--- src/rtl/arbiter_pkg.sv ---
// Shared types and constants for the eight-way arbiter and its picker.
// index_to_onehot is the single place where a channel index becomes a grant vector.
package arbiter_pkg;

    typedef enum logic {
        IDLE  = 1'b0,
        GRANT = 1'b1
    } arbState_t;

    localparam int NUM_REQUESTERS = 8;
    localparam int INDEX_WIDTH    = 3;

    function automatic logic [NUM_REQUESTERS-1:0] index_to_onehot(
        input logic [INDEX_WIDTH-1:0] idx
    );
        return NUM_REQUESTERS'(1) << idx;
    endfunction

endpackage

--- src/rtl/picker_priority_8.sv ---
// Combinational winner picker: rotate the active vector, fixed-priority encode, un-rotate.
// Rotation puts channel (start-1) at bit 7 so the descending search starts there.
module picker_priority_8
    import arbiter_pkg::*;
(
    input  logic [NUM_REQUESTERS-1:0] active_i,
    input  logic [INDEX_WIDTH-1:0]    start_i,
    input  logic                      rotate_i,
    output logic                      found_o,
    output logic [INDEX_WIDTH-1:0]    index_o
);

    logic [INDEX_WIDTH-1:0]    shift;
    logic [NUM_REQUESTERS-1:0] rotated;
    logic [INDEX_WIDTH-1:0]    rot_idx;

    // Fixed mode is the rotating search with a zero start, i.e. plain 7-highest.
    assign shift = rotate_i ? start_i : '0;

    always_comb begin
        rotated = '0;
        for (int i = 0; i < NUM_REQUESTERS; i++) begin
            rotated[i] = active_i[INDEX_WIDTH'(i) + shift];
        end
    end

    always_comb begin
        rot_idx = '0;
        for (int i = 0; i < NUM_REQUESTERS; i++) begin
            if (rotated[i]) begin
                rot_idx = INDEX_WIDTH'(i);
            end
        end
    end

    assign found_o = |active_i;
    assign index_o = rot_idx + shift;

endmodule

--- src/rtl/arbiter_priority_8.sv ---
// Eight-way arbiter with active-low requests, fixed or round-robin priority,
// registered one-hot grant and forced revocation after MAX_HOLD cycles.
module arbiter_priority_8
    import arbiter_pkg::*;
#(
    parameter int MAX_HOLD = 16
) (
    input  logic       clock,
    input  logic       resetN,
    input  logic       enableN,
    input  logic       roundRobin,
    input  logic [7:0] requestN,
    output logic [7:0] grant,
    output logic [2:0] grantIndex,
    output logic       grantValid,
    output logic       timeout,
    output logic       debugState
);

    localparam int                HOLD_W     = $clog2(MAX_HOLD + 1);
    localparam logic [HOLD_W-1:0] HOLD_LIMIT = HOLD_W'(MAX_HOLD);
    localparam logic [HOLD_W-1:0] HOLD_ONE   = HOLD_W'(1);

    arbState_t              state_q, state_d;
    logic [INDEX_WIDTH-1:0] owner_q, owner_d;
    logic [HOLD_W-1:0]      hold_q, hold_d;
    logic [INDEX_WIDTH-1:0] pointer_q, pointer_d;
    logic [INDEX_WIDTH-1:0] mask_idx_q, mask_idx_d;
    logic                   mask_valid_q, mask_valid_d;
    logic                   timeout_q, timeout_d;

    logic [NUM_REQUESTERS-1:0] active;
    logic [NUM_REQUESTERS-1:0] unmasked_others;
    logic                      pick_found;
    logic [INDEX_WIDTH-1:0]    pick_idx;

    // A timed-out channel sits out one arbitration, unless it is the only requester.
    always_comb begin
        active          = ~requestN;
        unmasked_others = active & ~index_to_onehot(mask_idx_q);
        if (mask_valid_q && (|unmasked_others)) begin
            active = unmasked_others;
        end
    end

    picker_priority_8 u_picker (
        .active_i (active),
        .start_i  (pointer_q),
        .rotate_i (roundRobin),
        .found_o  (pick_found),
        .index_o  (pick_idx)
    );

    always_comb begin
        state_d      = state_q;
        owner_d      = owner_q;
        hold_d       = hold_q;
        pointer_d    = pointer_q;
        mask_idx_d   = mask_idx_q;
        mask_valid_d = mask_valid_q;
        timeout_d    = 1'b0;
        unique case (state_q)
            IDLE: begin
                mask_valid_d = 1'b0;
                if (!enableN && pick_found) begin
                    state_d   = GRANT;
                    owner_d   = pick_idx;
                    hold_d    = HOLD_ONE;
                    pointer_d = pick_idx;
                end
            end
            GRANT: begin
                // Release wins over timeout when both happen on the same cycle.
                if (requestN[owner_q]) begin
                    state_d = IDLE;
                end else if (hold_q == HOLD_LIMIT) begin
                    state_d      = IDLE;
                    mask_idx_d   = owner_q;
                    mask_valid_d = 1'b1;
                    timeout_d    = 1'b1;
                end else begin
                    hold_d = hold_q + HOLD_ONE;
                end
            end
            default: state_d = IDLE;
        endcase
    end

    always_ff @(posedge clock or negedge resetN) begin
        if (!resetN) begin
            state_q      <= IDLE;
            owner_q      <= '0;
            hold_q       <= '0;
            pointer_q    <= '0;
            mask_idx_q   <= '0;
            mask_valid_q <= 1'b0;
            timeout_q    <= 1'b0;
        end else begin
            state_q      <= state_d;
            owner_q      <= owner_d;
            hold_q       <= hold_d;
            pointer_q    <= pointer_d;
            mask_idx_q   <= mask_idx_d;
            mask_valid_q <= mask_valid_d;
            timeout_q    <= timeout_d;
        end
    end

    assign grantValid = (state_q == GRANT);
    assign grant      = grantValid ? index_to_onehot(owner_q) : '0;
    assign grantIndex = grantValid ? owner_q : '0;
    assign timeout    = timeout_q;
    assign debugState = state_q;

endmodule

--- config.mk ---
export PLATFORM = asap7
export DESIGN_NAME = arbiter_priority_8
export DESIGN_NICKNAME = d
export VERILOG_FILES = /design/src/rtl/arbiter_pkg.sv /design/src/rtl/picker_priority_8.sv /design/src/rtl/arbiter_priority_8.sv
export SDC_FILE = /design/constraint.sdc
export NUM_CORES = 1
export LEC_CHECK = 0
export BUFFER_PORTS_ARGS = -buffer_cell BUFx2_ASAP7_75t_R
export CORE_ASPECT_RATIO = 2
export CORE_UTILIZATION = 59
export CORNER = WC
export DETAILED_ROUTE_END_ITERATION = 16
export HOLD_SLACK_MARGIN = 3.0
export PLACE_DENSITY = 0.82
export REMOVE_ABC_BUFFERS = 1
export SETUP_SLACK_MARGIN = 10.0
export SLEW_MARGIN = 20
export SYNTH_ARGS = -nofsm -noshare
export SYNTH_HDL_FRONTEND = slang
export SYNTH_SLANG_ARGS = --single-unit
--- constraint.sdc ---
# times in ps, capacitances in fF
create_clock -name clock -period 825 [get_ports clock]
set_input_delay 165 -clock clock [delete_from_list [all_inputs] [get_ports clock]]
set_output_delay 165 -clock clock [all_outputs]
set_load 5 [all_outputs]
Yosys cells after proc, flatten, opt, wreduce, memory -nomap -nowiden --
Index checks and enable logic that the tools add are counted.
Word-level totals: input port bits 12, flip-flop bits (word level) 14, output and inout bits 14
Operators by class: muxes and demuxes 41, eq/ne operators 5, bitwise operators 5, $add $sub $neg 9, $lt $le $gt $ge 8, shifts and indexed selects 2, reductions and logical operators 9
Operators with widths (number):
- $lt 3x4->1 const B | 8
- $bmux 1 s3 | 8
- $mux 3 | 6
- $mux 1 | 17
- $mux 8 | 2
- $not 8->8 | 2
- $reduce_or 8->1 | 2
- $shl 1x3->8 const A | 2
- $mux 5 | 3
- $add 3x3->3 const A | 4
- $pmux 5 s2 | 1
- $and 8x8->8 | 1
- $add 2x3->3 const A | 2
- $ne 2x2->1 const B | 3
- $reduce_and 3->1 | 2
- $add 5x1->5 const B | 1
- $eq 5x5->1 const B | 1
- $mux 2 | 2
- $pmux 1 s2 | 2
- $reduce_and 2->1 | 2
- $add 1x3->3 const A | 1
- $add 3x3->3 | 1
- $logic_and 1x1->1 | 2
- $ne 2x1->1 const B | 1
- 2 further kinds | 3

Longest topological paths before layout --
Gate-level depths: netlist (run 1).
word-level depth 16, depth in mapped cells 17, gate-level depth less buffers 15

Modules after synthesis --
A second synthesis (run 1) with hierarchy kept.
Second synthesis, totals: cell total of the unflattened synthesis 230, area total of the unflattened synthesis 26.958 µm²
By module, submodules not included:
- arbiter_priority_8 | sequential area each 5.307 µm², times used 1, area an instance 16.082 µm², cells each 132
- picker_priority_8 | sequential area each 0.000 µm², times used 1, area an instance 10.877 µm², cells each 98

Worst setup path after synthesis (run 1) --
Ideal clock, no wire load.
path kind input -> register, start input port requestN[7], end register pointer_q[1], arrival time 764.8 ps, stages 15, data required time 789.7 ps, path slack 24.9 ps, library setup time 35.3 ps, cell sequence AND2x2 > AO21x1 > AO32x1 > NAND3x2 > BUFx6f > AO21x1 > OAI21x1 > AO221x1 > OR2x2 > OA221x2 > NOR2x1 > NOR2x1 > FAx1 > NAND2x1 > OA21x2
Between the ends: cells in the longest elaborated chain, start to end 15, elaborated cells between the ends (all ways) 30, those cells by class 1 x add/sub; 22 x mux; 2 x bitwise; 5 x reduce/logical
Ends and longest elaborated chain:
- start, declared | line arbiter_priority_8.sv:12 | input logic [7:0] requestN,
- $not 8->8 * | line arbiter_priority_8.sv:39 | active = ~requestN;
- $and 8x8->8 | line arbiter_priority_8.sv:40 | unmasked_others = active & ~index_to_onehot(mask_idx_q);
- $reduce_or 8->1 | line arbiter_priority_8.sv:41 | if (mask_valid_q && (|unmasked_others)) begin
- $logic_and 1x1->1 | line arbiter_priority_8.sv:41
- $mux 8 * | line arbiter_priority_8.sv:41
- $bmux 1 s3 | line picker_priority_8.sv:23 | rotated[i] = active_i[INDEX_WIDTH'(i) + shift];
- $mux 1 (implied by the code) | line picker_priority_8.sv:23
- $mux 1 | line picker_priority_8.sv:30 | if (rotated[i]) begin
- $mux 2 (2 in series) | line picker_priority_8.sv:30
- $mux 3 (4 in series) | line picker_priority_8.sv:30
- $add 3x3->3 | line picker_priority_8.sv:37 | assign index_o = rot_idx + shift;
- end signal, assigned | line arbiter_priority_8.sv:102 | pointer_q <= pointer_d;
- end, declared | line arbiter_priority_8.sv:27 | logic [INDEX_WIDTH-1:0] pointer_q, pointer_d;
Every way passes the cells marked *; elsewhere a longest branch is shown, timed or not. The select of a mux whose other input is x is not followed. A chain may end at the register's enable or synchronous reset.

Worst setup path in the final report (run 1) --
start register mask_idx_q[1], end register pointer_q[1]
Between the ends: cells in the longest elaborated chain, start to end 16, elaborated cells between the ends (all ways) 31, those cells by class 1 x add/sub; 1 x shift; 22 x mux; 2 x bitwise; 5 x reduce/logical
Ends and longest elaborated chain:
- start, declared | line arbiter_priority_8.sv:28 | logic [INDEX_WIDTH-1:0] mask_idx_q, mask_idx_d;
- start signal, assigned | line arbiter_priority_8.sv:103 | mask_idx_q <= mask_idx_d;
- $shl 1x3->8 * | line arbiter_pkg.sv:16 | return NUM_REQUESTERS'(1) << idx;
- $not 8->8 * | line arbiter_priority_8.sv:40
- $and 8x8->8 * | line arbiter_priority_8.sv:40
- $reduce_or 8->1 | line arbiter_priority_8.sv:41
- $logic_and 1x1->1 | line arbiter_priority_8.sv:41
- $mux 8 * | line arbiter_priority_8.sv:41
- $bmux 1 s3 | line picker_priority_8.sv:23
- $mux 1 (implied by the code) | line picker_priority_8.sv:23
- $mux 1 | line picker_priority_8.sv:30
- $mux 2 (2 in series) | line picker_priority_8.sv:30
- $mux 3 (4 in series) | line picker_priority_8.sv:30
- $add 3x3->3 | line picker_priority_8.sv:37
Marked as above.

==> impl_metrics.prom, run 1 <==
# TYPE chip_impl_metric gauge
chip_impl_metric{name="timing.critical_path.required",unit="ps"} 860
chip_impl_metric{name="drt_first_pass_iters",unit=""} 4
chip_impl_metric{name="synth_cell_types",unit=""} 43
chip_impl_metric{name="final_antenna_violating_net_count",unit=""} 0
chip_impl_metric{name="switchingPower",unit="mW"} 0.0864
chip_impl_metric{name="power_density",unit="nW/um^2"} 5230
chip_impl_info{name="dominantRegCellSynth",value="DFFASRHQNx1_ASAP7_75t_R"} 1
chip_impl_metric{name="post_synth_instance_area",unit="sq um"} 27.3
chip_impl_metric{name="floorplan.core_area",unit="sq um"} 44.9
chip_impl_metric{name="combinational_group_share_of_total_power",unit=""} 0.790
chip_impl_metric{name="max_freq",unit="MHz"} 1260
chip_impl_info{name="path_cells",value="BUFx3, AND4x2, OA33x2, NAND3x2, BUFx3, AO21x1, OAI21x1, AO221x1, OR2x2, OA221x2, NOR2x1, NOR2x1, FAx1, NAND2x1, OA21x2"} 1
chip_impl_metric{name="min_period",unit="ps"} 792
chip_impl_metric{name="final_cell_count_no_fill",unit=""} 360
chip_impl_info{name="worstSetupStartpointType",value="register"} 1
chip_impl_metric{name="worst-slew-pin-transition",unit="ps"} 103
chip_impl_metric{name="place.detailed.hpwl",unit="microns"} 522
chip_impl_metric{name="critical_path_peak_fanout",unit=""} 7
chip_impl_metric{name="antenna_cells_inserted",unit=""} 0
chip_impl_metric{name="async_reset_ff_frac",unit=""} 1.00
chip_impl_metric{name="postLayoutCoreUtil",unit=""} 0.735
chip_impl_info{name="outcome",value="completed"} 1
chip_impl_metric{name="htree_levels",unit=""} 1
chip_impl_info{name="ys_top_cells_by_area",value="DFFASRHQNx1_ASAP7_75t_R, AND2x2_ASAP7_75t_R, AND3x1_ASAP7_75t_R, AO21x1_ASAP7_75t_R, NOR2x1_ASAP7_75t_R"} 1
chip_impl_metric{name="synthesis.yosys.warnings",unit=""} 1
chip_impl_metric{name="gp_weighted_congestion",unit=""} 0.575
chip_impl_metric{name="internal_power",unit="mW"} 0.0858
chip_impl_metric{name="rows",unit=""} 35
chip_impl_metric{name="m4_wire_length",unit="microns"} 46
chip_impl_info{name="synth.most_common_cell",value="AND2x2_ASAP7_75t_R"} 1
chip_impl_info{name="path_class",value="register to register"} 1
chip_impl_info{name="grt_setup_unrepaired",value="no"} 1
chip_impl_metric{name="synth_sequential_area_ratio",unit=""} 0.195
chip_impl_metric{name="yosys.area.top_type_share",unit=""} 0.195
chip_impl_metric{name="timing_max_transition_violations_final",unit=""} 0
chip_impl_metric{name="yosys_register_bits",unit=""} 14
chip_impl_metric{name="routed_wire_length_per_instance",unit="microns"} 1.74
chip_impl_metric{name="power.clock.fraction",unit=""} 0.044
chip_impl_metric{name="cts_num_sinks",unit=""} 14
chip_impl_metric{name="cts-root-to-sink-buffers",unit=""} 2
chip_impl_metric{name="vertical_extent_of_the_die",unit="microns"} 11.6
chip_impl_metric{name="num_io_pins",unit=""} 26
chip_impl_metric{name="io_buffer_count",unit=""} 25
chip_impl_metric{name="post_synth_inst_count",unit=""} 228
chip_impl_metric{name="floorplan.initialDensity",unit=""} 0.607
chip_impl_info{name="routed.top_layer",value="M5"} 1
chip_impl_metric{name="cts.clk_slew.worst_paths",unit="ps"} 37
chip_impl_info{name="clock_tree_from_tritoncts",value="built"} 1
chip_impl_metric{name="arrival",unit="ps"} 827
chip_impl_metric{name="die_width",unit="microns"} 6.81
chip_impl_metric{name="drv.max_cap_violation_count",unit=""} 0
chip_impl_metric{name="floorplan.die_area",unit="sq um"} 79.0
chip_impl_metric{name="synthToLayoutAreaGrowth",unit="%"} 21.0
chip_impl_metric{name="switching_part_of_the_total",unit=""} 0.501
chip_impl_metric{name="wl_m2",unit="microns"} 181
chip_impl_metric{name="grt_start_max_net_pins",unit=""} 15
chip_impl_metric{name="overflow",unit=""} 0
chip_impl_metric{name="fin_skew",unit="ps"} 4.22
chip_impl_metric{name="relSlewSlack",unit=""} 0.678
chip_impl_info{name="critPathSlowestCell",value="DFFASRHQNx1_ASAP7_75t_R"} 1
chip_impl_metric{name="overall_track_demand_over_capacity_in_global_routing",unit=""} 0.102
chip_impl_metric{name="slowest_delay",unit="ps"} 120
chip_impl_metric{name="number_of_global_route_vias_before_repair",unit=""} 2354
chip_impl_metric{name="m3RoutedLength",unit="microns"} 375
chip_impl_metric{name="finalPower",unit="mW"} 0.173
chip_impl_metric{name="post-place-cells",unit=""} 354
chip_impl_metric{name="drt-vias-per-instance",unit=""} 6.69
chip_impl_metric{name="first_pass_grt_wire_length",unit="microns"} 1030
chip_impl_metric{name="timing_hold_violations_final",unit=""} 0
chip_impl_info{name="synth.top_cells.by_count",value="AND2x2_ASAP7_75t_R, INVx1_ASAP7_75t_R, AND3x1_ASAP7_75t_R, AO21x1_ASAP7_75t_R, NOR2x1_ASAP7_75t_R"} 1
chip_impl_metric{name="design.final.nets",unit=""} 305
chip_impl_metric{name="routed_wl",unit="microns"} 625
chip_impl_info{name="synthDominantAreaCellType",value="DFFASRHQNx1_ASAP7_75t_R"} 1
chip_impl_metric{name="cts_made_buffers",unit=""} 3
chip_impl_metric{name="drt_drc_violations_left",unit=""} 0
chip_impl_info{name="clock_tree.root_cell",value="BUFx2_ASAP7_75t_R"} 1
chip_impl_metric{name="clock_latency",unit="ps"} 62
chip_impl_metric{name="detailroute.via_count",unit=""} 2409
chip_impl_metric{name="p_leak",unit="nW"} 345
chip_impl_metric{name="final-setup-viol-count",unit=""} 0
chip_impl_metric{name="layout.filler_cells",unit=""} 261
chip_impl_metric{name="sequentialPowerShare",unit=""} 0.165
chip_impl_metric{name="drive_gt1_frac",unit=""} 0.445
chip_impl_metric{name="synthesis.area_per_instance",unit="sq um"} 0.120
chip_impl_info{name="crit_path_end_kind",value="register"} 1
chip_impl_metric{name="drt-initial-drc-count",unit=""} 53
chip_impl_info{name="worstHoldPathType",value="input port to async pin"} 1
chip_impl_metric{name="fin_crit_sh",unit=""} 0.961
chip_impl_metric{name="vdd_ir_drop_max",unit="uV"} 2460
## worst max-delay path, delay by kind of cell, from the launching register on
kind / cells / cell delay (ps)
AOI/OAI and AO/OA: 6 / 265
DFF: 1 / 120
buffers and inverters: 2 / 95
adders and majority gates: 1 / 85
and+or+nand+nor: 6 / 195
## per-layer routing
metal | vias to the layer above | GRT usage
M7 | - | 0
M1 | 935 | -
M5 | 0 | 0.0283
M4 | 24 | 0.0140
M6 | 0 | 0
M3 | 140 | 0.248
M2 | 1310 | 0.190
## power groups by stage
stage / clock network [mW] / logic, mW / registers (mW)
floorplan: 0 / 0.0997 / 0.0328
global placement: 0 / 0.132 / 0.0294
detailed placement: 0 / 0.133 / 0.0294
CTS: 0.00763 / 0.134 / 0.0290
global route: 0.00803 / 0.142 / 0.0289
finish: 0.00766 / 0.136 / 0.0285
## metrics by stage
| step | setup TNS [ps] | hold WS (ps) | worst slack [ps] | cell area (sq um) |
|---|---|---|---|---|
| global placement | -4.36 | 114 | -4.36 | 32.5 |
| CTS | 0 | 105 | 25.4 | 32.7 |
| global route | 0 | 105 | 12.0 | 33.0 |
| detailed placement | -10.5 | 118 | -8.64 | 32.5 |
| finish | 0 | 105 | 32.6 | 33.0 |
| floorplan | -9.64 | 110 | -6.64 | 26.4 |
## final cells by class
class                           count  area, sq um  area share
Multi-Input combinational cell    174         19.2       0.581
Tie cell                           14        0.612      0.0186
Inverter                           26         1.27      0.0384
Tap cell                           70         2.04      0.0619
Sequential cell                    14         5.31       0.161
Timing Repair Buffer               59         4.37       0.133
Clock buffer                        3        0.219     0.00663
## registers in the layout (all words and copies together) (netlist names)
signal	cells
hold_q	5
mask_idx_q	3
pointer_q	3
debugState	1
mask_valid_q	1
timeout	1
## worst paths after layout
path / startpoint / endpoint / slack (ps) / cells after the start
min: resetN / mask_idx_q[2]$_DFFE_PN0P_ / 105 / 1
min reg2reg: hold_q[4]$_DFFE_PN0P_ / hold_q[4]$_DFFE_PN0P_ / 117 / 2
max reg2reg: mask_idx_q[1]$_DFFE_PN0P_ / pointer_q[1]$_DFFE_PN0P_ / 33 / 15
max in group asynchronous: resetN / pointer_q[1]$_DFFE_PN0P_ / 690 / 1
max: mask_idx_q[1]$_DFFE_PN0P_ / pointer_q[1]$_DFFE_PN0P_ / 33 / 15
min in group clock: hold_q[4]$_DFFE_PN0P_ / hold_q[4]$_DFFE_PN0P_ / 117 / 2
## cell families (layout without fill, tap and decap cells)
kind of cell	Yosys count	after routing	synth area share
compound gates	73	73	0.340
flops	14	14	0.195
buf+inv	39	88	0.101
simple gates	96	96	0.332
fa+ha+maj	1	1	0.00749
xor+xnor	4	4	0.0241
other cells	1	14	0.00160
## what timing repair did
item	in CTS	in global routing
resized for setup	0	1
setup buffers	0	3
hold endpoints to repair	0	0
hold buffers	0	0
endpoints found under the setup margin	0	2
## layout by cell type, fill, tap and decap left out, types with 6 or more instances in the layout
| cell type | count |
|---|---|
| AOI221x1_ASAP7_75t_R | 6 |
| AO21x1_ASAP7_75t_R | 20 |
| AND3x1_ASAP7_75t_R | 20 |
| INVx1_ASAP7_75t_R | 21 |
| TIEHIx1_ASAP7_75t_R | 14 |
| DFFASRHQNx1_ASAP7_75t_R | 14 |
| NOR2x1_ASAP7_75t_R | 16 |
| OA21x2_ASAP7_75t_R | 11 |
| BUFx2_ASAP7_75t_R | 57 |
| AO32x1_ASAP7_75t_R | 6 |
| NAND2x1_ASAP7_75t_R | 9 |
| OR3x1_ASAP7_75t_R | 10 |
| AND2x2_ASAP7_75t_R | 22 |
Power figures use the tool's default switching activity.
==> run 2: changes to the inputs <==
==> constraint.sdc (replaced) <==
# times in ps, capacitances in fF
create_clock -name clock -period 810 [get_ports clock]
set_input_delay 162 -clock clock [delete_from_list [all_inputs] [get_ports clock]]
set_output_delay 162 -clock clock [all_outputs]
set_load 5 [all_outputs]
==> impl_metrics.prom, run 2 (same netlist as run 1, synthesis figures left out) <==
# TYPE chip_impl_metric gauge
chip_impl_metric{name="num_io_pins",unit=""} 26
chip_impl_info{name="rr_startpoint",value="mask_idx_q[1]$_DFFE_PN0P_"} 1
chip_impl_metric{name="timing.critical_path.required",unit="ps"} 846
chip_impl_metric{name="vertical_extent_of_the_die",unit="microns"} 11.6
chip_impl_metric{name="drt_drc_violations_left",unit=""} 0
chip_impl_metric{name="cts.clk_slew.worst_paths",unit="ps"} 36
chip_impl_metric{name="reg2reg_depth",unit=""} 15
chip_impl_metric{name="gp_weighted_congestion",unit=""} 0.581
chip_impl_info{name="crit_path_end_kind",value="register"} 1
chip_impl_metric{name="place.detailed.hpwl",unit="microns"} 522
chip_impl_metric{name="routed_wl",unit="microns"} 630
chip_impl_info{name="outcome",value="completed"} 1
chip_impl_metric{name="drt-initial-drc-count",unit=""} 69
chip_impl_metric{name="placement.cell_area",unit="sq um"} 32.5
chip_impl_info{name="clock_tree_from_tritoncts",value="built"} 1
chip_impl_info{name="clock_tree.root_cell",value="BUFx2_ASAP7_75t_R"} 1
chip_impl_metric{name="vdd_ir_drop_max",unit="uV"} 2350
chip_impl_info{name="rr_endpoint",value="pointer_q[1]$_DFFE_PN0P_"} 1
chip_impl_info{name="worstHoldPathType",value="input port to async pin"} 1
chip_impl_metric{name="internal_power",unit="mW"} 0.0876
chip_impl_info{name="grt_setup_unrepaired",value="no"} 1
chip_impl_metric{name="rows",unit=""} 35
chip_impl_metric{name="clock_latency",unit="ps"} 63
chip_impl_metric{name="critical_path_peak_fanout",unit=""} 7
chip_impl_metric{name="grt_start_max_net_pins",unit=""} 15
chip_impl_metric{name="max_freq",unit="MHz"} 1290
chip_impl_metric{name="antenna_cells_inserted",unit=""} 0
chip_impl_metric{name="power_density",unit="nW/um^2"} 5350
chip_impl_metric{name="hold_buffers",unit=""} 0
chip_impl_metric{name="sequentialPowerShare",unit=""} 0.165
chip_impl_metric{name="htree_levels",unit=""} 1
chip_impl_metric{name="worst-slew-pin-transition",unit="ps"} 124
chip_impl_metric{name="post-place-cells",unit=""} 353
chip_impl_metric{name="detailroute.via_count",unit=""} 2365
chip_impl_metric{name="routed_wire_length_per_instance",unit="microns"} 1.75
chip_impl_metric{name="switching_part_of_the_total",unit=""} 0.502
chip_impl_metric{name="min_period",unit="ps"} 778
chip_impl_info{name="path_class",value="register to register"} 1
chip_impl_metric{name="largest_register_ffs",unit=""} 5
chip_impl_metric{name="combinational_group_share_of_total_power",unit=""} 0.791
chip_impl_info{name="regMostFlops",value="hold_q"} 1
chip_impl_metric{name="io_buffer_count",unit=""} 25
chip_impl_metric{name="design.final.nets",unit=""} 305
chip_impl_info{name="worstSetupStartpointType",value="register"} 1
chip_impl_metric{name="final-setup-viol-count",unit=""} 0
chip_impl_info{name="critPathSlowestCell",value="DFFASRHQNx1_ASAP7_75t_R"} 1
chip_impl_metric{name="layout.filler_cells",unit=""} 270
chip_impl_metric{name="fin_crit_sh",unit=""} 0.960
chip_impl_metric{name="overall_track_demand_over_capacity_in_global_routing",unit=""} 0.101
chip_impl_metric{name="drt_first_pass_iters",unit=""} 4
chip_impl_metric{name="fin_skew",unit="ps"} 4.35
chip_impl_metric{name="drt-vias-per-instance",unit=""} 6.57
chip_impl_metric{name="arrival",unit="ps"} 814
chip_impl_metric{name="final_antenna_violating_net_count",unit=""} 0
chip_impl_metric{name="cts-root-to-sink-buffers",unit=""} 2
chip_impl_metric{name="multi_input_area",unit="sq um"} 19.2
chip_impl_metric{name="slowest_delay",unit="ps"} 123
chip_impl_info{name="final_common_cell",value="BUFx2_ASAP7_75t_R"} 1
chip_impl_metric{name="timing_hold_violations_final",unit=""} 0
chip_impl_metric{name="setup_total_negative_slack",unit="ps"} 0
chip_impl_metric{name="finalInstanceArea",unit="sq um"} 33.1
chip_impl_metric{name="drive_gt1_frac",unit=""} 0.445
chip_impl_metric{name="synthToLayoutAreaGrowth",unit="%"} 21.2
chip_impl_metric{name="final_cell_count_no_fill",unit=""} 360
chip_impl_metric{name="overflow",unit=""} 0
chip_impl_metric{name="setup.reg_to_reg.worst_slack",unit="ps"} 32
chip_impl_metric{name="floorplan.core_area",unit="sq um"} 44.9
chip_impl_metric{name="power.clock.fraction",unit=""} 0.044
chip_impl_metric{name="p_leak",unit="nW"} 346
chip_impl_metric{name="switchingPower",unit="mW"} 0.0887
chip_impl_metric{name="timing_max_transition_violations_final",unit=""} 0
chip_impl_info{name="mostFrequentLayoutCells",value="BUFx2_ASAP7_75t_R, AND2x2_ASAP7_75t_R, INVx1_ASAP7_75t_R"} 1
chip_impl_metric{name="die_width",unit="microns"} 6.81
chip_impl_metric{name="floorplan.die_area",unit="sq um"} 79.0
chip_impl_metric{name="first_pass_grt_wire_length",unit="microns"} 1020
chip_impl_metric{name="cts_num_sinks",unit=""} 14
chip_impl_info{name="path_cells",value="AND2x2, AO21x1, AO32x1, NAND3x2, BUFx6f, AO21x1, OAI21x1, AO221x1, BUFx3, OA221x2, NOR2x1, NOR2x1, FAx1, NAND2x1, OA21x2"} 1
chip_impl_metric{name="number_of_global_route_vias_before_repair",unit=""} 2310
chip_impl_metric{name="floorplan.initialDensity",unit=""} 0.607
chip_impl_metric{name="cts_made_buffers",unit=""} 3
chip_impl_metric{name="drv.max_cap_violation_count",unit=""} 0
chip_impl_info{name="biggestRegsByFlops",value="hold_q (5), mask_idx_q (3), pointer_q (3)"} 1
chip_impl_metric{name="seq_area",unit="sq um"} 5.31
chip_impl_metric{name="relSlewSlack",unit=""} 0.612
-- run 2: worst max-delay path, delay by kind of cell, from the launching register on --
family                     cells  cell delay [ps]
adders and majority gates      1               83
DFF                            1              123
AOI/OAI and AO/OA              7              299
and+or+nand+nor                5              168
buffers and inverters          2               76
-- run 2: area by class of cell --
type | instances | share of cell area
clock buffers | 3 | 0.00662
inverters | 26 | 0.0384
multi-input cells | 174 | 0.580
flip-flops and latches | 14 | 0.161
well taps | 70 | 0.0618
tie cells | 14 | 0.0185
repair buffers | 59 | 0.134
-- run 2: how the worst max path moves through the flow --
stage                         startpoint                        to  slack [ps]
5_1_grt        mask_idx_q[1]$_DFFE_PN0P_  pointer_q[1]$_DFFE_PN0P_          11
2_1_floorplan  mask_idx_q[2]$_DFFE_PN0P_  pointer_q[1]$_DFFE_PN0P_         -22
4_1_cts        mask_idx_q[0]$_DFFE_PN0P_  pointer_q[1]$_DFFE_PN0P_          17
3_3_place_gp                 requestN[2]  pointer_q[1]$_DFFE_PN0P_         -12
3_5_place_dp                 requestN[2]  pointer_q[1]$_DFFE_PN0P_         -21
6_report       mask_idx_q[1]$_DFFE_PN0P_  pointer_q[1]$_DFFE_PN0P_          32
-- run 2: power groups by stage --
stage / registers [mW] / logic, mW / clock network, mW
6_report: 0.0291 / 0.140 / 0.00785
5_1_grt: 0.0295 / 0.145 / 0.00840
4_1_cts: 0.0297 / 0.137 / 0.00785
3_5_place_dp: 0.0301 / 0.136 / 0
3_3_place_gp: 0.0300 / 0.135 / 0
2_1_floorplan: 0.0334 / 0.102 / 0
-- run 2: timing repair --
action | 4_1_cts | 5_1_grt
endpoints found under the setup margin | 0 | 2
resized for setup | 0 | 0
setup buffers | 0 | 4
-- run 2: layer usage --
metal  up-vias  track usage  wire [microns]
M5           0       0.0206              15
M1         934            -               -
M2        1297        0.184             185
M4          22       0.0145              38
M7           -            0               0
M3         112        0.256             391
M6           0            0               0
-- run 2: stage by stage --
step	hold slack [ps]	power [mW]	util	worst slack, ps
after detailed placement	120	0.166	0.724	-21.0
after CTS	101	0.174	0.729	17.1
final	101	0.177	0.736	32.2
after global placement	115	0.165	0.724	-11.9
after global routing	98.7	0.183	0.736	11.2
after floorplan	110	0.135	-	-21.6
==> run 3: changes to the inputs <==
--- a/config.mk
+++ b/config.mk
@@ -5,13 +5,15 @@
 export SDC_FILE = /design/constraint.sdc
 export NUM_CORES = 1
 export LEC_CHECK = 0
+export ABC_AREA = 1
 export BUFFER_PORTS_ARGS = -buffer_cell BUFx2_ASAP7_75t_R
 export CORE_ASPECT_RATIO = 2
-export CORE_UTILIZATION = 59
+export CORE_UTILIZATION = 60
 export CORNER = WC
 export DETAILED_ROUTE_END_ITERATION = 16
+export GPL_TIMING_DRIVEN = 0
 export HOLD_SLACK_MARGIN = 3.0
-export PLACE_DENSITY = 0.82
+export PLACE_DENSITY = 0.83
 export REMOVE_ABC_BUFFERS = 1
 export SETUP_SLACK_MARGIN = 10.0
 export SLEW_MARGIN = 20
==> impl_metrics.prom, run 3 <==
# TYPE chip_impl_metric gauge
chip_impl_info{name="worstSetupStartpointType",value="register"} 1
chip_impl_metric{name="cts_made_buffers",unit=""} 3
chip_impl_metric{name="hold_depth",unit=""} 1
chip_impl_metric{name="global_route.usage.m3",unit=""} 0.239
chip_impl_metric{name="fin_skew",unit="ps"} 4.64
chip_impl_metric{name="io_buffer_count",unit=""} 25
chip_impl_info{name="outcome",value="completed"} 1
chip_impl_metric{name="grt_start_max_net_pins",unit=""} 16
chip_impl_metric{name="floorplan.core_area",unit="sq um"} 47.8
chip_impl_metric{name="critical_path_peak_fanout",unit=""} 8
chip_impl_metric{name="groute.layer.m2.usage",unit=""} 0.177
chip_impl_info{name="min_delay_worst_endpoint",value="hold_q[4]$_DFFE_PN0P_"} 1
chip_impl_metric{name="post_synth_instance_area",unit="sq um"} 29.9
chip_impl_metric{name="drt-initial-drc-count",unit=""} 40
chip_impl_metric{name="synthesis.area_per_instance",unit="sq um"} 0.111
chip_impl_metric{name="timing_hold_violations_final",unit=""} 0
chip_impl_metric{name="post_synth_inst_count",unit=""} 268
chip_impl_metric{name="drt_first_pass_iters",unit=""} 3
chip_impl_metric{name="reg2reg_depth",unit=""} 21
chip_impl_metric{name="synthesis.yosys.warnings",unit=""} 1
chip_impl_info{name="final_common_cell",value="BUFx2_ASAP7_75t_R"} 1
chip_impl_info{name="grt_setup_unrepaired",value="yes"} 1
chip_impl_info{name="worstHoldPathType",value="register to register"} 1
chip_impl_metric{name="floorplan.die_area",unit="sq um"} 83.7
chip_impl_info{name="biggestRegsByFlops",value="hold_q (5), mask_idx_q (3), pointer_q (3)"} 1
chip_impl_info{name="clock_tree.root_cell",value="BUFx2_ASAP7_75t_R"} 1
chip_impl_metric{name="final_cell_count_no_fill",unit=""} 410
chip_impl_metric{name="drt-vias-per-instance",unit=""} 6.20
chip_impl_metric{name="async_reset_ff_frac",unit=""} 1.00
chip_impl_metric{name="antenna_cells_inserted",unit=""} 0
chip_impl_metric{name="synth-xor-area-share",unit=""} 0.0161
chip_impl_metric{name="overflow",unit=""} 0
chip_impl_metric{name="multi_input_area",unit="sq um"} 21.7
chip_impl_metric{name="synth_sequential_area_ratio",unit=""} 0.178
chip_impl_metric{name="yosys.area.top_type_share",unit=""} 0.178
chip_impl_metric{name="cts-root-to-sink-buffers",unit=""} 2
chip_impl_metric{name="gp_weighted_congestion",unit=""} 0.583
chip_impl_info{name="rr_endpoint",value="pointer_q[2]$_DFFE_PN0P_"} 1
chip_impl_metric{name="place.detailed.hpwl",unit="microns"} 518
chip_impl_metric{name="finalInstanceArea",unit="sq um"} 36.9
chip_impl_info{name="clock_tree_from_tritoncts",value="built"} 1
chip_impl_metric{name="design.final.nets",unit=""} 352
chip_impl_metric{name="floorplan.initialDensity",unit=""} 0.625
chip_impl_metric{name="number_of_global_route_vias_before_repair",unit=""} 2405
chip_impl_info{name="synthDominantAreaCellType",value="DFFASRHQNx1_ASAP7_75t_R"} 1
chip_impl_metric{name="placement.cell_area",unit="sq um"} 33.0
chip_impl_metric{name="max_freq",unit="MHz"} 1270
chip_impl_metric{name="drv.max_cap_violation_count",unit=""} 0
chip_impl_metric{name="seq_area",unit="sq um"} 5.31
chip_impl_metric{name="drive_gt1_frac",unit=""} 0.296
chip_impl_metric{name="final-setup-viol-count",unit=""} 0
chip_impl_metric{name="post-place-cells",unit=""} 367
chip_impl_metric{name="timing.critical_path.required",unit="ps"} 846
chip_impl_metric{name="drt_drc_violations_left",unit=""} 0
chip_impl_info{name="ys_top_cells_by_area",value="DFFASRHQNx1_ASAP7_75t_R, AOI21x1_ASAP7_75t_R, OAI21x1_ASAP7_75t_R, NAND2x1_ASAP7_75t_R, NOR2x1_ASAP7_75t_R"} 1
chip_impl_info{name="synth.top_cells.by_count",value="AOI21x1_ASAP7_75t_R, NAND2x1_ASAP7_75t_R, INVx1_ASAP7_75t_R, OAI21x1_ASAP7_75t_R, NOR2x1_ASAP7_75t_R"} 1
chip_impl_metric{name="p_leak",unit="nW"} 389
chip_impl_info{name="mostFrequentLayoutCells",value="BUFx2_ASAP7_75t_R, AOI21x1_ASAP7_75t_R, NAND2x1_ASAP7_75t_R"} 1
chip_impl_metric{name="yosys_register_bits",unit=""} 14
chip_impl_metric{name="cts_num_sinks",unit=""} 14
chip_impl_metric{name="routed_wl",unit="microns"} 677
chip_impl_metric{name="synth_cell_types",unit=""} 31
chip_impl_metric{name="largest_register_ffs",unit=""} 5
chip_impl_metric{name="overall_track_demand_over_capacity_in_global_routing",unit=""} 0.0986
chip_impl_info{name="rr_startpoint",value="mask_idx_q[0]$_DFFE_PN0P_"} 1
chip_impl_metric{name="die_width",unit="microns"} 6.99
chip_impl_metric{name="synthToLayoutAreaGrowth",unit="%"} 23.5
chip_impl_metric{name="rows",unit=""} 36
chip_impl_metric{name="adder_and_majority_gate_portion_of_the_synthesized_area",unit=""} 0.00684
chip_impl_metric{name="min_period",unit="ps"} 788
chip_impl_metric{name="detailroute.via_count",unit=""} 2542
chip_impl_info{name="min_from",value="hold_q[4]$_DFFE_PN0P_"} 1
chip_impl_info{name="dominantRegCellSynth",value="DFFASRHQNx1_ASAP7_75t_R"} 1
chip_impl_info{name="path_class",value="register to register"} 1
chip_impl_metric{name="layout.filler_cells",unit=""} 245
chip_impl_metric{name="final_antenna_violating_net_count",unit=""} 0
chip_impl_metric{name="synth-simple-area-share",unit=""} 0.342
chip_impl_metric{name="htree_levels",unit=""} 1
chip_impl_metric{name="setup.reg_to_reg.worst_slack",unit="ps"} 22
chip_impl_metric{name="power_density",unit="nW/um^2"} 5370
chip_impl_metric{name="fin_crit_sh",unit=""} 0.972
chip_impl_metric{name="clock_latency",unit="ps"} 63
chip_impl_info{name="grt.busiest_layer",value="M3"} 1
chip_impl_info{name="synth_comb_area_leader",value="compound AO/OA/AOI/OAI gates"} 1
chip_impl_info{name="synth.most_common_cell",value="AOI21x1_ASAP7_75t_R"} 1
chip_impl_info{name="crit_path_end_kind",value="register"} 1
chip_impl_metric{name="routed_wire_length_per_instance",unit="microns"} 1.65
chip_impl_metric{name="arrival",unit="ps"} 824
chip_impl_metric{name="cts.clk_slew.worst_paths",unit="ps"} 40
chip_impl_metric{name="worst-slew-pin-transition",unit="ps"} 133
chip_impl_metric{name="relSlewSlack",unit=""} 0.584
chip_impl_metric{name="vdd_ir_drop_max",unit="uV"} 1980
chip_impl_metric{name="first_pass_grt_wire_length",unit="microns"} 1100
chip_impl_metric{name="synth_compound_area_frac",unit=""} 0.355
chip_impl_metric{name="vertical_extent_of_the_die",unit="microns"} 12.0
chip_impl_metric{name="grt.m4_usage",unit=""} 0.0192
chip_impl_metric{name="timing_max_transition_violations_final",unit=""} 0
chip_impl_metric{name="num_io_pins",unit=""} 26
chip_impl_info{name="regMostFlops",value="hold_q"} 1
## run 3: worst max-delay path, cell delays in order, from the launching register on
cell	delay [ps]
DFFASRHQNx1_ASAP7_75t_R	133
BUFx6f_ASAP7_75t_R	49
AND2x4_ASAP7_75t_R	31
AOI21x1_ASAP7_75t_R	28
NOR2x1_ASAP7_75t_R	25
NAND2x1_ASAP7_75t_R	27
OAI21x1_ASAP7_75t_R	19
BUFx6f_ASAP7_75t_R	39
AOI21x1_ASAP7_75t_R	30
BUFx2_ASAP7_75t_R	41
NAND2x1_ASAP7_75t_R	16
AOI21x1_ASAP7_75t_R	23
OAI21x1_ASAP7_75t_R	21
NAND2x1_ASAP7_75t_R	19
INVx1_ASAP7_75t_R	27
AOI21x1_ASAP7_75t_R	32
NOR2x1_ASAP7_75t_R	28
FAx1_ASAP7_75t_R	47
XOR2x2_ASAP7_75t_R	46
AND2x2_ASAP7_75t_R	32
OAI21x1_ASAP7_75t_R	19
NAND2x2_ASAP7_75t_R	25
## run 3: layout make-up
class                   instances  area share
inverters                      36      0.0462
repair buffers                 64       0.136
multi-input cells             206       0.589
clock buffers                   4      0.0107
flip-flops and latches         14       0.144
tie cells                      14      0.0166
well taps                      72      0.0569
## run 3: metal layers
| metal | wire length (microns) | share of wire |
|---|---|---|
| M7 | 0 | 0 |
| M6 | 0 | 0 |
| M5 | 23 | 0.034 |
| M4 | 54 | 0.080 |
| M3 | 408 | 0.60 |
| M2 | 190 | 0.28 |
## run 3: metrics by stage
step	utilization	worst slack (ps)	total power [mW]	hold slack [ps]	setup TNS [ps]
global placement	0.691	-161	0.165	91.3	-305
finish	0.772	22.4	0.198	93.8	0
CTS	0.738	10.2	0.188	92.8	0
floorplan	-	-70.6	0.146	88.3	-102
detailed placement	0.691	-169	0.167	93.8	-333
global route	0.772	-6.26	0.206	97.0	-6.26
## run 3: worst max path at each step
stage                                    from                       end
finish              mask_idx_q[0]$_DFFE_PN0P_  pointer_q[2]$_DFFE_PN0P_
global route        mask_idx_q[0]$_DFFE_PN0P_  pointer_q[2]$_DFFE_PN0P_
CTS                 mask_idx_q[0]$_DFFE_PN0P_  pointer_q[2]$_DFFE_PN0P_
detailed placement                 roundRobin  pointer_q[2]$_DFFE_PN0P_
global placement                   roundRobin  pointer_q[2]$_DFFE_PN0P_
floorplan                          roundRobin  pointer_q[2]$_DFFE_PN0P_
## run 3: power by group
part | total, mW | switching (mW) | internal (mW)
Clock | 0.0114 | 0.00524 | 0.00620
Combinational | 0.158 | 0.0958 | 0.0614
Sequential | 0.0290 | 0.00762 | 0.0214
## run 3: cell families after synthesis
logic type / Yosys count
xor+xnor: 3
simple gates: 108
buf+inv: 47
flops: 14
fa+ha+maj: 1
compound gates: 94
other cells: 1
## run 3: timing repair
item,in CTS,in global routing
hold endpoints to repair,0,0
resized for setup,3,6
setup buffers,21,18
endpoints found under the setup margin,2,2
hold buffers,0,0
pin swaps,15,38
